===== src/rtl/clock_pkg.sv =====
// Shared definitions for the clock timekeeping core: mode encoding,
// edit-field one-hot codes, BCD limits and the 2-digit BCD step helpers.
package clock_pkg;

  // Time-setting mode sequence, stepped by the mode key
  typedef enum logic [1:0] {
    MODE_RUN     = 2'd0,
    MODE_SET_HR  = 2'd1,
    MODE_SET_MIN = 2'd2,
    MODE_SET_SEC = 2'd3
  } mode_e;

  // One-hot field indication for the display blinker
  localparam logic [2:0] EDIT_RUN = 3'b000;
  localparam logic [2:0] EDIT_HR  = 3'b100;
  localparam logic [2:0] EDIT_MIN = 3'b010;
  localparam logic [2:0] EDIT_SEC = 3'b001;

  // Packed 2-digit BCD limits
  localparam logic [7:0] BCD_ZERO    = 8'h00;
  localparam logic [7:0] BCD_MAX_MS  = 8'h59;
  localparam logic [7:0] BCD_MAX_H24 = 8'h23;
  localparam logic [7:0] BCD_MAX_H12 = 8'h12;
  localparam logic [7:0] BCD_MIN_H12 = 8'h01;

  // Index of each key in the synchroniser bank
  localparam int KEY_MODE = 0;
  localparam int KEY_INC  = 1;
  localparam int NUM_KEYS = 2;

  // Next value of a packed 2-digit BCD count that wraps from max_val to min_val.
  // Anything at or above max_val folds back to min_val, so a corrupted value
  // can never walk into non-BCD codes.
  function automatic logic [7:0] bcd2_next(input logic [7:0] value,
                                           input logic [7:0] min_val,
                                           input logic [7:0] max_val);
    logic [7:0] nxt;
    if (value >= max_val) begin
      nxt = min_val;
    end else if (value[3:0] >= 4'd9) begin
      nxt = {value[7:4] + 4'd1, 4'd0};
    end else begin
      nxt = {value[7:4], value[3:0] + 4'd1};
    end
    return nxt;
  endfunction

  // Edit one-hot code shown while a given mode is active
  function automatic logic [2:0] edit_of(input mode_e mode);
    logic [2:0] code;
    case (mode)
      MODE_RUN:     code = EDIT_RUN;
      MODE_SET_HR:  code = EDIT_HR;
      MODE_SET_MIN: code = EDIT_MIN;
      MODE_SET_SEC: code = EDIT_SEC;
      default:      code = EDIT_RUN;
    endcase
    return code;
  endfunction

endpackage


===== src/rtl/bcd2_counter.sv =====
// Two-digit packed BCD counter with increment, clear-to-minimum and a
// combinational carry-out that flags the max -> min wrap of this increment.
module bcd2_counter
  import clock_pkg::*;
#(
  parameter logic [7:0] MIN_VAL = 8'h00,
  parameter logic [7:0] MAX_VAL = 8'h59,
  parameter logic [7:0] RST_VAL = 8'h00
) (
  input  logic       clk,
  input  logic       rst,
  input  logic       inc,
  input  logic       clr,
  output logic [7:0] value,
  output logic       wrap
);

  logic [7:0] value_r;

  // Wrap is combinational so the next stage can ripple in the same cycle
  assign wrap  = inc & (value_r >= MAX_VAL);
  assign value = value_r;

  // Count register: clear has priority over increment
  always_ff @(posedge clk or posedge rst) begin
    if (rst) begin
      value_r <= RST_VAL;
    end else if (clr) begin
      value_r <= MIN_VAL;
    end else if (inc) begin
      value_r <= bcd2_next(value_r, MIN_VAL, MAX_VAL);
    end else begin
      value_r <= value_r;
    end
  end

endmodule


===== src/rtl/clock_time_core.sv =====
// Timekeeping core of the digital clock: BCD hour/minute/second advanced by
// a 1 Hz enable, with a key-driven mode sequencer for setting the time and a
// one-hot edit indication for the display blinker.
module clock_time_core
  import clock_pkg::*;
#(
  parameter bit H24         = 1'b1,
  parameter int SYNC_STAGES = 2
) (
  input  logic       CP,
  input  logic       CR,
  input  logic       tick_1hz,
  input  logic       key_mode,
  input  logic       key_inc,
  output logic [7:0] hour,
  output logic [7:0] minute,
  output logic [7:0] second,
  output logic [2:0] edit,
  output logic       carry_hr
);

  localparam logic [7:0] HOUR_MIN = H24 ? BCD_ZERO    : BCD_MIN_H12;
  localparam logic [7:0] HOUR_MAX = H24 ? BCD_MAX_H24 : BCD_MAX_H12;
  localparam logic [7:0] HOUR_RST = H24 ? BCD_ZERO    : BCD_MAX_H12;

  logic [NUM_KEYS-1:0] key_raw_s;
  logic [NUM_KEYS-1:0] key_pulse_s;
  logic                mode_pulse_s;
  logic                inc_pulse_s;

  mode_e               mode_r;
  logic [2:0]          edit_r;
  logic                carry_hr_r;

  logic                run_s;
  logic                set_hr_s;
  logic                set_min_s;
  logic                set_sec_s;

  logic                sec_inc_s;
  logic                sec_clr_s;
  logic                min_inc_s;
  logic                hour_inc_s;
  logic                sec_wrap_s;
  logic                min_wrap_s;

  logic [7:0]          sec_val_s;
  logic [7:0]          min_val_s;
  logic [7:0]          hour_val_s;

  assign key_raw_s[KEY_MODE] = key_mode;
  assign key_raw_s[KEY_INC]  = key_inc;

  // Each key: metastability chain, then a registered rising-edge pulse
  for (genvar g = 0; g < NUM_KEYS; g++) begin : g_key
    logic [SYNC_STAGES-1:0] sync_r;
    logic                   prev_r;
    logic                   pulse_r;

    // Synchronise the key level and emit one pulse per rising edge
    always_ff @(posedge CP or posedge CR) begin
      if (CR) begin
        sync_r  <= '0;
        prev_r  <= 1'b0;
        pulse_r <= 1'b0;
      end else begin
        sync_r  <= {sync_r[SYNC_STAGES-2:0], key_raw_s[g]};
        prev_r  <= sync_r[SYNC_STAGES-1];
        pulse_r <= sync_r[SYNC_STAGES-1] & ~prev_r;
      end
    end

    assign key_pulse_s[g] = pulse_r;
  end

  assign mode_pulse_s = key_pulse_s[KEY_MODE];
  assign inc_pulse_s  = key_pulse_s[KEY_INC];

  // Decode the current mode into per-field qualifiers
  always_comb begin
    run_s     = 1'b0;
    set_hr_s  = 1'b0;
    set_min_s = 1'b0;
    set_sec_s = 1'b0;
    case (mode_r)
      MODE_RUN:     run_s     = 1'b1;
      MODE_SET_HR:  set_hr_s  = 1'b1;
      MODE_SET_MIN: set_min_s = 1'b1;
      MODE_SET_SEC: set_sec_s = 1'b1;
      default:      run_s     = 1'b1;
    endcase
  end

  // Counter enables: ticks ripple through all fields in RUN, while an inc
  // pulse in a SET mode touches only the selected field and never carries
  always_comb begin
    sec_inc_s  = run_s & tick_1hz;
    sec_clr_s  = set_sec_s & inc_pulse_s;
    min_inc_s  = sec_wrap_s | (set_min_s & inc_pulse_s);
    hour_inc_s = (run_s & min_wrap_s) | (set_hr_s & inc_pulse_s);
  end

  bcd2_counter #(
    .MIN_VAL (BCD_ZERO),
    .MAX_VAL (BCD_MAX_MS),
    .RST_VAL (BCD_ZERO)
  ) u_sec (
    .clk   (CP),
    .rst   (CR),
    .inc   (sec_inc_s),
    .clr   (sec_clr_s),
    .value (sec_val_s),
    .wrap  (sec_wrap_s)
  );

  bcd2_counter #(
    .MIN_VAL (BCD_ZERO),
    .MAX_VAL (BCD_MAX_MS),
    .RST_VAL (BCD_ZERO)
  ) u_min (
    .clk   (CP),
    .rst   (CR),
    .inc   (min_inc_s),
    .clr   (1'b0),
    .value (min_val_s),
    .wrap  (min_wrap_s)
  );

  bcd2_counter #(
    .MIN_VAL (HOUR_MIN),
    .MAX_VAL (HOUR_MAX),
    .RST_VAL (HOUR_RST)
  ) u_hour (
    .clk   (CP),
    .rst   (CR),
    .inc   (hour_inc_s),
    .clr   (1'b0),
    .value (hour_val_s),
    .wrap  ()
  );

  // Mode sequencer: inc for this cycle has already been routed by the old
  // mode, so a simultaneous mode pulse steps after the field update
  always_ff @(posedge CP or posedge CR) begin
    if (CR) begin
      mode_r <= MODE_RUN;
      edit_r <= EDIT_RUN;
    end else begin
      case (mode_r)
        MODE_RUN: begin
          if (mode_pulse_s) begin
            mode_r <= MODE_SET_HR;
            edit_r <= EDIT_HR;
          end else begin
            mode_r <= MODE_RUN;
            edit_r <= EDIT_RUN;
          end
        end
        MODE_SET_HR: begin
          if (mode_pulse_s) begin
            mode_r <= MODE_SET_MIN;
            edit_r <= EDIT_MIN;
          end else begin
            mode_r <= MODE_SET_HR;
            edit_r <= EDIT_HR;
          end
        end
        MODE_SET_MIN: begin
          if (mode_pulse_s) begin
            mode_r <= MODE_SET_SEC;
            edit_r <= EDIT_SEC;
          end else begin
            mode_r <= MODE_SET_MIN;
            edit_r <= EDIT_MIN;
          end
        end
        MODE_SET_SEC: begin
          if (mode_pulse_s) begin
            mode_r <= MODE_RUN;
            edit_r <= EDIT_RUN;
          end else begin
            mode_r <= MODE_SET_SEC;
            edit_r <= EDIT_SEC;
          end
        end
        default: begin
          mode_r <= MODE_RUN;
          edit_r <= edit_of(MODE_RUN);
        end
      endcase
    end
  end

  // Hour carry flag, high in the same cycle the wrapped time becomes visible
  always_ff @(posedge CP or posedge CR) begin
    if (CR) begin
      carry_hr_r <= 1'b0;
    end else begin
      carry_hr_r <= run_s & min_wrap_s;
    end
  end

  assign hour     = hour_val_s;
  assign minute   = min_val_s;
  assign second   = sec_val_s;
  assign edit     = edit_r;
  assign carry_hr = carry_hr_r;

endmodule

===== config.mk =====
export PLATFORM = asap7
export DESIGN_NAME = clock_time_core
export DESIGN_NICKNAME = d
export VERILOG_FILES = /design/src/rtl/clock_pkg.sv /design/src/rtl/bcd2_counter.sv /design/src/rtl/clock_time_core.sv
export SDC_FILE = /design/constraint.sdc
export NUM_CORES = 1
export LEC_CHECK = 0
export BUFFER_PORTS_ARGS = -buffer_cell BUFx2_ASAP7_75t_R
export CORE_MARGIN = 1.5
export CORE_UTILIZATION = 25
export CORNER = WC
export DETAILED_ROUTE_END_ITERATION = 16
export PLACE_DENSITY = 0.55
export SKIP_CTS_REPAIR_TIMING = 1
export SYNTH_ARGS = -nofsm -noshare
export SYNTH_HDL_FRONTEND = slang
export SYNTH_SLANG_ARGS = --single-unit

===== constraint.sdc =====
# times in ps, capacitances in fF
create_clock -name CP -period 860 [get_ports CP]
set_clock_uncertainty 20 [all_clocks]
set_input_delay 129 -clock CP [delete_from_list [all_inputs] [get_ports CP]]
set_output_delay 129 -clock CP [all_outputs]
set_load 2 [all_outputs]

# Yosys cells after proc, flatten, opt, wreduce, memory -nomap -nowiden
# Index checks and enable logic that the tools add are counted.
# word_totals
ff_bits	38
in_bits	5
output_inout_bits	28
# op_classes
addsub	6
order_cmp	6
n_eq_ne	3
muxes	22
bitwise	13
reduce_logical	8
# ops
operator	count
2-to-1 mux 8 bit	8
adder 4 x 1 -> 4 bit, second input constant	6
greater-or-equal comparator 8 x 7 -> 1 bit, second input constant	2
greater-or-equal comparator 4 bit, second input constant	3
one-hot mux 3 bit (4 select lines)	1
AND 1 bit	9
greater-or-equal comparator 8 x 6 -> 1 bit, second input constant	1
one-hot mux 2 bit (4 select lines)	1
2-to-1 mux 1 bit	7
2-to-1 mux 2 bit	3
2-to-1 mux 3 bit	2
AND reduction 2 bit	3
nonzero test 2 bit	3
equality test 2 bit, second input constant	2
nonzero test 3 bit	1
equality test 2 x 1 -> 1 bit, second input constant	1
zero test 2 bit	1
NOT 1 bit	2
bitwise OR 1 bit	2

# Depth between registers and ports, before layout
# Gate-level depths: netlist of run 1.
# depth
word_depth	9
ltp_mapped	8
mapped_depth_nobuf	5

# Hierarchy
# From an unflattened synthesis of run 1, not the netlist that was laid out.
# hier_totals
cells_unflattened	217
area_unflattened_um2	30.808
# by_module_without_submodules
module	n_inst	cells_per_inst	area_per_inst_um2
bcd2_counter (u_min ...)	2	60	8.238
clock_time_core	1	47	7.961
bcd2_counter (u_hour)	1	50	6.371

# Worst setup path before layout of run 1
# OpenSTA, ideal clock, no wires.
# synth_path
path_kind	flip-flop to flip-flop
start	register u_sec.value_r[5] (netlist: u_sec.value[5])
end	register u_hour.value_r[3] (netlist: u_hour.value[3])
setup_ps	33.0
arrival_time_ps	393.2
t_required_ps	807.0
path_slack_ps	413.9
stages_incl_launch_ff	8
n_path_buf	2
cell_sequence	DFFASRHQNx1 -> OA21x2 -> OR4x2 -> OA21x2 -> BUFx6f -> INVx1 -> AO32x1 -> BUFx3
# synth_between
elab_chain_len	6
# synth_lines
item	line_no	rtl
start: declaration	bcd2_counter.sv:18	logic [7:0] value_r;
start signal: assignment	bcd2_counter.sv:31	value_r <= bcd2_next(value_r, MIN_VAL, MAX_VAL);
start signal: assignment	bcd2_counter.sv:33	value_r <= value_r;
greater-or-equal comparator 8 x 7 -> 1 bit	bcd2_counter.sv:21	assign wrap = inc & (value_r >= MAX_VAL);
AND 1 bit	bcd2_counter.sv:21	
bitwise OR 1 bit	clock_time_core.sv:99	min_inc_s = sec_wrap_s | (set_min_s & inc_pulse_s);
AND 1 bit	bcd2_counter.sv:21	
AND 1 bit	clock_time_core.sv:100	hour_inc_s = (run_s & min_wrap_s) | (set_hr_s & inc_pulse_s);
bitwise OR 1 bit	clock_time_core.sv:100	
end signal: assignment	bcd2_counter.sv:31	
end signal: assignment	bcd2_counter.sv:33	
end: declaration	bcd2_counter.sv:18	
# No other way between the ends.
# A chain may end at the register's enable or synchronous reset.

# Worst setup path in the final report of run 1
# layout_path
start	register mode_r[0]
end	register u_min.value_r[3] (netlist: u_min.value[3])
# layout_between
elab_chain_len	5
word_cells_on_any_way	8
classes_between	eq/ne: 1; mux: 2; bitwise: 4; reduce/logical: 1
# layout_lines
item	line_no	rtl
start: declaration	clock_time_core.sv:31	mode_e mode_r;
start signal: assignment	clock_time_core.sv:146	mode_r <= MODE_RUN;
start signal: assignment	clock_time_core.sv:152	mode_r <= MODE_SET_HR;
start signal: assignment	clock_time_core.sv:155	mode_r <= MODE_RUN;
zero test 2 bit	clock_time_core.sv:85	case (mode_r)
2-to-1 mux 1 bit	clock_time_core.sv:85	
AND 1 bit	clock_time_core.sv:97	sec_inc_s = run_s & tick_1hz;
AND 1 bit	bcd2_counter.sv:21	
bitwise OR 1 bit *	clock_time_core.sv:99	
end signal: assignment	bcd2_counter.sv:31	
end signal: assignment	bcd2_counter.sv:33	
end: declaration	bcd2_counter.sv:18	
# Mark *: on every way between the ends. The rest lies on a longest branch, timed or not.

==> results by group, run 1 <==
Status
  • Status: finished clean

Route
  • # DRC: 0
  • Drt via density: 5.440
  • Drt wl/cell: 1.452 um
  • Total iterations of the first detailed-routing run: 3
  • Final WL: 469 um
  • Vias: 1757
  • DRT iter0 DRCs: 26
  • ANT nets after route: 0

Die
  • Row count: 37
  • # IOs: 33
  • Core area: 101.4 um^2
  • Die height: between 10 and 15 um
  • Die ar.: 173.6 um^2
  • Initial core utilization: around a quarter
  • Die W: 13.18 um

Placed design
  • Port Buffers: 28
  • Post-DP Area: 30.78 um^2
  • RePlAce Congestion: approximately 0.5
  • HPWL Detailed: roughly 350 um

CTS
  • CTS Buf Count: 5
  • CTS tree: built
  • Clk buf depth: 2
  • Skew-Pair Late Insertion Delay: 77 ps
  • Worst-path clk slew: 49 ps
  • H-tree depth: 2
  • Root Buffer: BUFx2
  • TritonCTS Sinks: 34

Layout
  • Synthesis-to-finish area growth: 22.02%
  • Share of cells above drive strength 1: 30.12%
  • Nets: 253
  • Filler cells: between 400 and 500
  • Finished layout cell area: 31.59 um^2
  • # diodes: 0

STA
  • Period Utilization, post-route: 55.16%
  • Worst slew pin tran: 230.6 ps
  • Max-slew violation count: 0
  • Max transition margin: between 20 and 30%
  • Final setup viols: 0
  • F_max: 2.108 GHz
  • RSZ-0062 raised after global routing: no
  • TNS Setup: 0 ps
  • Final Hold Vio Count: 0
  • Fin crit period: 474.4 ps

Worst setup path
  • Cells along the critical path: NAND3x2 -> OR4x2 -> NAND2x1 -> AND5x1 -> AO221x1
  • Crit Path Category: reg -> reg
  • R2r endpoint: u_min.value[3]
  • Worst path required time: 892 ps
  • Startpoint types: register
  • Critical path arrival: 506 ps
  • CP Buf/Inv Count: 0
  • Worst path max stage delay: 147 ps
  • CP max-delay cell: DFFASRHQNx1
  • Worst r2r path cells: 5
  • Critical Path Fanout Max: 8
  • FF-to-FF setup slack: 386 ps
  • Critical path endpoint category: register
  • Worst r2r src: mode_r[0]
  • CP delay by family, top: simple AND/OR/NAND/NOR gates

Logic synthesis
  • Post-synth cell types: 29
  • Synth top area cells: DFFASRHQNx1 50%, AO21x1 6.8%, INVx1 5.9%, AND2x2 4.4%, OA21x2 4.3%
  • Cells after Synth: approximately 190
  • Count leader, synth: INVx1
  • Yosys top cell by area: DFFASRHQNx1
  • Yosys top cell area share: around half
  • Asr flop ratio synth: 100.0%
  • Warnings, synthesis: 1
  • Register area share after synthesis: 49.77%
  • Post-Syn Area: 25.89 um^2
  • Register bit total from synthesis: 34
  • Main synth FF type: DFFASRHQNx1
  • Top cells by count, synth: 35 x INVx1, 34 x DFFASRHQNx1, 20 x AO21x1, 13 x AND2x2, 11 x OA21x2
  • Mean Syn Cell Area: around 0.14 um^2

Global route
  • Vias in the first global route: 1648
  • GRT Resource Usage Total: 3.354%
  • Largest net degree at the start of global routing: 35
  • First-pass GRT wire length: roughly 770 um
  • GRT overflow: 0

Min path
  • Worst min-delay path class: in -> reg
  • Worst Hold Depth: 1
  • Hold Crit Start: key_mode
  • Worst Hold Path EP: g_key[0].sync_r[0]

Power
  • Worst vdd ir: 1.108 mV
  • PwrDens: 4854 nW/um^2
  • Leakage: 296.6 nW

Flow run
  • Max-Cap Viols: 0
-- worst max-delay path by stage --
| stage | slack [ps] | to | depth (start not counted) | start |
|---|---|---|---|---|
| after CTS | 386 | u_min.value[3] | 5 | mode_r[0] |
| after detailed placement | 383 | u_min.value[3] | 6 | tick_1hz |
| after global routing | 366 | u_min.value[3] | 5 | mode_r[0] |
| after floorplan | 414 | u_hour.value[3] | 7 | u_sec.value[5] |
| final | 386 | u_min.value[3] | 5 | mode_r[0] |
| after global placement | 384 | u_min.value[3] | 6 | tick_1hz |
-- cells by family (layout without fill, tap and decap cells) --
family | Yosys count | count (layout) | synth area share [%]
buf+inv | 44 | 71 | 9.403
flops | 34 | 34 | 49.77
other cells | 2 | 38 | 0.3378
compound gates | 41 | 41 | 16.27
simple gates | 63 | 63 | 22.97
xor+xnor | 2 | 2 | 1.239
-- metrics by stage --
step / util [%] / cells / power, mW / setup WS (ps) / hold slack [ps]
global placement: 30.35 / 315 / 0.1295 / 383.9 / 47.39
finish: 31.15 / 323 / 0.1534 / 385.6 / 25.72
CTS: 31.15 / 323 / 0.1546 / 386.5 / 21.10
global route: 31.15 / 323 / 0.1610 / 366.4 / 15.03
floorplan: - / 222 / 0.1177 / 413.9 / 47.23
detailed placement: 30.35 / 315 / 0.1301 / 382.7 / 48.27
-- metal layers --
metal,vias up,wire length (um),global-route usage (%)
M3,80,226,6.524
M5,0,15,1.036
M6,0,0,0
M2,965,194,7.285
M4,20,33,1.568
M7,-,0,0
M1,692,-,-
-- power breakdown --
part	switching (mW)	total [mW]	leakage [nW]	internal (mW)
Clock	0.0124	0.0248	13.2	0.0124
Sequential	0.0157	0.0612	75.1	0.0454
Combinational	0.0330	0.0674	208	0.0342
-- placed cells by master (no fill, tap or decap) --
cell	synthesis	layout
AND2x2	13	13
AND3x1	9	9
AND4x1	6	6
AND4x2	1	1
AND5x1	1	1
AO21x1	20	20
AO221x1	2	2
AO31x2	1	1
AO32x1	2	2
AOI21x1	1	1
BUFx10	0	1
BUFx2	4	34
BUFx8	0	1
DFFASRHQNx1	34	34
INVx1	35	34
INVx2	0	1
NAND2x1	5	5
NAND3x2	1	1
NOR2x1	9	9
OA211x2	2	2
OA21x2	11	11
OAI21x1	2	2
OR2x2	5	5
OR3x1	10	10
OR4x2	2	2
OR5x1	1	1
TIEHIx1	1	34
TIELOx1	1	4
XNOR2x2	1	1
XOR2x2	1	1
-- cell type report --
cell class | count | area, um^2 | area share [%]
Tie cell | 38 | 1.662 | 5.261
Sequential cell | 34 | 12.89 | 40.79
Multi-Input combinational cell | 106 | 10.48 | 33.18
Inverter | 35 | 1.545 | 4.892
Tap cell | 74 | 2.158 | 6.830
Timing Repair Buffer | 28 | 2.041 | 6.461
Clock buffer | 8 | 0.8165 | 2.584
-- state kept, by name, indices dropped and copies added (netlist names) --
signal / flops
u_min.value: 7
u_sec.value: 7
u_hour.value: 6
g_key.sync_r: 4
edit: 3
g_key.prev_r: 2
g_key.pulse_r: 2
mode_r: 2
carry_hr: 1
Power figures use the tool's default switching activity.
==> run 2, diff against run 1 <==
Clock period 860 ps to 460 ps, I/O delays scaled along.
==> run 2 against run 1 <==
Global-route usage hardly changed. Non-clock buffer count increased by 22. Clock power is 57% higher. Design area grew 4.7%. Sequential share of layout area decreased by 1.8 points. Worst hold slack got worse by 9.3 ps. Register-to-register slack got worse by 360 ps. Maximum frequency rose by 8.0%. First-iteration DRC count grew 130%. Wire length is 2.3% higher. Final cell count increased by 6.8%. Highest routed layer unchanged.
==> results by group, run 2 (same netlist as run 1, synthesis figures left out) <==
Status
  • Status: finished clean

STA
  • RSZ-0062 raised after global routing: no
  • Worst slew pin tran: 232.6 ps (+2.043 ps)
  • Fin crit period: 439.4 ps (-35.01 ps)
  • F_max: 2.276 GHz (+8.0%)
  • Final setup viols: 0 (unchanged)
  • Final Hold Vio Count: 0 (unchanged)
  • Max-slew violation count: 0 (unchanged)
  • Max transition margin: 27.30% (-0.64 points)
  • TNS Setup: 0 ps (unchanged)
  • Period Utilization, post-route: 95.51% (+40 points)

CTS
  • Skew-Pair Late Insertion Delay: 76 ps (about the same)
  • CTS Buf Count: 5 (unchanged)
  • H-tree depth: 2 (unchanged)
  • Root Buffer: BUFx2
  • TritonCTS Sinks: 34 (unchanged)
  • Worst-path clk slew: 51 ps (+3 ps)
  • Clk buf depth: 2 (unchanged)
  • CTS tree: built

Die
  • Die height: 13.18 um (unchanged)
  • Row count: 37 (unchanged)
  • Initial core utilization: 25.53% (unchanged)
  • Die ar.: 173.6 um^2 (unchanged)
  • Core area: 101.4 um^2 (unchanged)
  • # IOs: 33 (unchanged)
  • Die W: 13.18 um (unchanged)

Route
  • Drt wl/cell: 1.391 um (-4.2%)
  • Final WL: 480 um (+2.3%)
  • Drt via density: 5.325 (-2.1%)
  • Vias: 1837 (+4.6%)
  • Total iterations of the first detailed-routing run: 3 (unchanged)
  • DRT iter0 DRCs: 61 (+130%)
  • ANT nets after route: 0 (unchanged)
  • # DRC: 0 (unchanged)

Worst setup path
  • Startpoint types: register
  • Worst path max stage delay: 132 ps (-16 ps)
  • CP delay by family, top: simple AND/OR/NAND/NOR gates
  • CP Buf/Inv Count: 0 (unchanged)
  • Critical Path Fanout Max: 7 (-1)
  • Crit Path Category: reg -> reg
  • Critical path arrival: 470 ps (-37 ps)
  • Cells along the critical path: NAND3x2 -> OR4x2 -> NAND2x1 -> AND5x1 -> AO221x1
  • CP max-delay cell: DFFASRHQNx1
  • Worst path required time: 490 ps (-402 ps)
  • Critical path endpoint category: register

Layout
  • Non-Filler Instances: 345 (+6.8%)
  • Filler cells: 539 (+10%)
  • Most common cell after layout, fill and taps aside: BUFx2
  • Synthesis-to-finish area growth: 27.70%
  • Share of cells above drive strength 1: 35.79% (+5.7 points)
  • Nets: 275 (+8.7%)
  • # diodes: 0 (unchanged)
  • Most frequent cells in the layout: 55 x BUFx2, 34 x INVx1, 34 x DFFASRHQNx1, 34 x TIEHIx1, 20 x AO21x1

Flow run
  • Max-Cap Viols: 0 (unchanged)

Power
  • Worst vdd ir: 1.905 mV (+72%)
  • Leakage: 318.9 nW (+7.5%)
  • Design Power: 0.2927 mW (+91%)
  • PwrDens: 8853 nW/um^2 (+82%)

Global route
  • GRT Resource Usage Total: 3.393% (+0.039 points)
  • First-pass GRT wire length: 795 um (+3.1%)
  • GRT overflow: 0 (unchanged)
  • Largest net degree at the start of global routing: 35 (unchanged)
  • Vias in the first global route: 1749 (+6.1%)

Placed design
  • Port Buffers: 28 (unchanged)
  • RePlAce Congestion: 0.5159 (+1.3%)
  • HPWL Detailed: 374 um (+7.1%)
  • Placed Cells incl. Taps: 333 (+5.7%)

Min path
  • Worst min-delay path class: in -> reg
==> run 2: cell type report <==
cell class                      count  area, um^2  area share [%]
Sequential cell                    34       12.89           38.98
Multi-Input combinational cell    106       10.48           31.70
Timing Repair Buffer               50       3.645           11.02
Tap cell                           74       2.158           6.526
Tie cell                           38       1.662           5.026
Inverter                           35       1.545           4.674
Clock buffer                        6      0.5395           1.631
Clock inverter                      2      0.1458          0.4409
==> run 2: worst min-delay path, stage by stage <==
cell and delay [ps]:
BUFx2 23, BUFx2 26, BUFx2 26
==> run 2: power by group <==
group          total, mW  internal, mW  switching [mW]
combinational      0.150        0.0746          0.0756
sequential         0.103        0.0849          0.0183
clock             0.0390        0.0159          0.0231
total              0.293         0.175           0.117
==> run 2: worst paths after layout <==
| check | start | endpoint | slack, ps | cells past startpoint |
|---|---|---|---|---|
| worst max-delay path | mode_r[1] | u_min.value[3] | 21 | 5 |
| worst min-delay path | key_mode | g_key[0].sync_r[0] | 16 | 3 |
| worst max register to register | mode_r[1] | u_min.value[3] | 21 | 5 |
| worst min register to register | g_key[1].sync_r[0] | g_key[1].sync_r[1] | 41 | 1 |
| max in group asynchronous | CR | edit[1] | 341 | 2 |
| min in group asynchronous | CR | g_key[0].sync_r[0] | 20 | 2 |
==> run 2: metrics by stage <==
step	util [%]	worst slack [ps]	hold slack [ps]	cell area, um^2
floorplan	-	13.85	30.14	27.47
global placement	31.64	32.51	47.33	32.09
detailed placement	31.64	27.92	48.21	32.09
CTS	32.32	19.12	-39.90	32.78
global route	32.60	8.403	8.191	33.07
finish	32.60	20.65	16.40	33.07
==> run 2: layer usage <==
layer	wire length, um	part of all wire (%)	track usage, %
M4	37	7.7	1.501
M7	0	0	0
M6	0	0	0
M5	13	2.7	0.9899
M2	192	40	7.242
M3	237	49	6.815
==> run 3, diff against run 2 <==
Settings changed: GPL_ROUTABILITY_DRIVEN from default to 0, PLACE_DENSITY 0.55 to 0.54, SYNTH_HIERARCHICAL from default to 1, SYNTH_MINIMUM_KEEP_SIZE from default to 0.
==> run 3 against run 2 <==
The run now ends with setup timing unresolved. Clock-buffer cell count increased by 1. Maximum frequency decreased by 20%. Final cell count increased by 14%. Global-route usage increased by 0.18 points. Setup slack got worse by 110 ps. Total power decreased by 2.0%. Design area increased by 18%. Core utilization increased by 0.090 points. Non-clock buffer count increased by 21. Synthesized cell count increased by 16%. Flip-flop and latch count unchanged. Critical endpoint is now u_hour/value[3]. Largest cell class is now multi-input gates. Largest power group unchanged.
==> results by group, run 3 <==
Global route
  • GRT Resource Usage Total: 3.570% (+0.18 points)
  • Vias in the first global route: 2007 (+15%)
  • GRT overflow: 0 (unchanged)
  • First-pass GRT wire length: 927 um (+17%)
  • Largest net degree at the start of global routing: 15 (-57%)

Die
  • Core area: 119.6 um^2 (+18%)
  • # IOs: 33 (unchanged)
  • Die W: 14.09 um (+6.9%)
  • Initial core utilization: 25.70% (+0.16 points)
  • Die ar.: 198.4 um^2 (+14%)
  • Row count: 40 (+8.1%)
  • Die height: 14.09 um (+6.9%)

CTS
  • TritonCTS Sinks: 34 (unchanged)
  • Worst-path clk slew: 33 ps (-18 ps)
  • Root Buffer: BUFx4
  • Skew-Pair Late Insertion Delay: 79 ps (+3 ps)
  • H-tree depth: 2 (unchanged)
  • Clk buf depth: 2 (unchanged)
  • CTS tree: built
  • CTS Buf Count: 5 (unchanged)

Logic synthesis
  • Warnings, synthesis: 35 (+34)
  • Mean Syn Cell Area: 0.1422 um^2 (+2.2%)
  • Cells after Synth: 216 (+16%)
  • Post-Syn Area: 30.72 um^2 (+19%)

Layout
  • Final core occ: 32.70% (+0.090 points)
  • Most frequent cells in the layout: 68 x BUFx2, 34 x DFFASRHQNx1, 34 x TIEHIx1
  • Non-Filler Instances: 394 (+14%)
  • Nets: 318 (+16%)
  • Share of cells above drive strength 1: 46.82% (+11 points)
  • Finished layout cell area: 39.09 um^2 (+18%)
  • Most common cell after layout, fill and taps aside: BUFx2
  • # diodes: 0 (unchanged)
  • Synthesis-to-finish area growth: 27.24%

Power
  • Part of the power in combinational logic: 51.1% (-0.3 points)
  • Power share of the sequential group: 30.0% (-5.3 points)
  • Clock group share of total power: 18.8% (+5.5 points)
  • Worst vdd ir: 1.847 mV (-3.0%)
  • Net Sw Power: 0.1094 mW (-6.5%)
  • Sw Ratio: 38.11% (-1.9 points)
  • Pint: 0.1772 mW (+0.99%)
  • Leakage: 432.7 nW (+36%)
  • PwrDens: 7341 nW/um^2 (-17%)

Worst setup path
  • Critical Path Fanout Max: 3 (-4)
  • Worst r2r src: u_sec/value[0]
  • Worst path required time: 492 ps (about the same)
  • Critical path endpoint category: register
  • Critical path arrival: 584 ps (+114 ps)
  • Crit Path Category: reg -> reg
  • Startpoint types: register
  • Worst setup startpoint: u_sec/value[0]

Placed design
  • HPWL Detailed: 450.8 um (+21%)
  • Placed Cells incl. Taps: 373 (+12%)
  • Post-DP Area: 36.81 um^2 (+15%)
  • Port Buffers: 28 (unchanged)

Route
  • DRT iter0 DRCs: 80 (+31%)
  • ANT nets after route: 0 (unchanged)
  • Drt wl/cell: 1.449 um (+4.2%)
  • Final WL: 571 um (+19%)
  • Drt via density: 5.437 (+2.1%)
  • # DRC: 0 (unchanged)
  • Vias: 2142 (+17%)
  • Total iterations of the first detailed-routing run: 2 (-1)

STA
  • Fin crit period: 552.1 ps (+112.7 ps)
  • Final Hold Vio Count: 0 (unchanged)
  • Max transition margin: 43.17% (+16 points)
  • Fin worst setup slack: -92.09 ps (-112.7 ps)
  • Max-slew violation count: 0 (unchanged)
  • Worst slew pin tran: 181.9 ps (-50.76 ps)
  • Period Utilization, post-route: 120.0% (+25 points)
  • RSZ-0062 raised after global routing: yes
  • F_max: 1.811 GHz (-20%)
  • Final setup viols: 12 (+12)

Status
  • Failing checks: setup timing
  • Status: finished, violations left

Min path
  • Worst min-delay path class: in -> async

Flow run
  • Max-Cap Viols: 0 (unchanged)
-- run 3: layer usage --
| layer | track usage [%] | wire, um | share of wire (%) | vias to the layer above |
|---|---|---|---|---|
| M1 | - | - | - | 850 |
| M2 | 8.167 | 239 | 42 | 1206 |
| M3 | 7.050 | 281 | 49 | 67 |
| M4 | 1.523 | 38 | 6.7 | 19 |
| M5 | 0.6790 | 11 | 1.9 | 0 |
| M6 | 0 | 0 | 0 | 0 |
| M7 | 0 | 0 | 0 | - |
-- run 3: through the flow --
stage          setup slack, ps  power [mW]  setup TNS, ps  hold WS (ps)
5_1_grt                 -107.3      0.2998         -748.0         14.18
2_1_floorplan           -159.0      0.2053         -836.9         30.14
4_1_cts                 -97.55      0.2799         -610.6        -35.93
6_report                -92.09      0.2870         -538.6         17.61
3_5_place_dp            -91.94      0.2259         -564.6         48.35
3_3_place_gp            -80.08      0.2253         -459.2         47.77
-- run 3: power groups by stage --
| stage | sequential, mW | combinational [mW] | clock (mW) |
|---|---|---|---|
| 6_report | 0.0861 | 0.147 | 0.0541 |
| 5_1_grt | 0.0874 | 0.155 | 0.0575 |
| 4_1_cts | 0.0862 | 0.139 | 0.0551 |
| 3_5_place_dp | 0.0877 | 0.138 | 0 |
| 3_3_place_gp | 0.0875 | 0.138 | 0 |
| 2_1_floorplan | 0.0847 | 0.121 | 0 |
-- run 3: final timing paths --
kind | end | slack, ps | cells after the start
min in group CP | g_key[0].sync_r[0] | 18 | 3
worst min-delay path | u_hour/value[2] | 18 | 3
worst min register to register | g_key[1].sync_r[1] | 44 | 1
max in group asynchronous | g_key[1].sync_r[0] | 329 | 3
worst max register to register | u_hour/value[3] | -92 | 10
worst max-delay path | u_hour/value[3] | -92 | 10
-- run 3: area by class of cell --
type	instances	area, um^2
clock inverter	1	0.07290
multi-input combinational	115	13.57
clock buffer	7	0.9185
tap	80	2.333
sequential	34	12.89
timing repair buffer	71	5.395
fill	613	80.47
inverter	41	1.939
tie	45	1.968
-- run 3: critical path, cell delays in order (launching register included) --
cell and delay [ps]:
DFFASRHQNx1 112, NAND3x2 38, AO21x1 31, AND3x1 36, AO21x1 28, AND3x1 43, OA211x2 52, NOR2x2 22
OR4x2 67, XNOR2x2 48, AND2x4 26
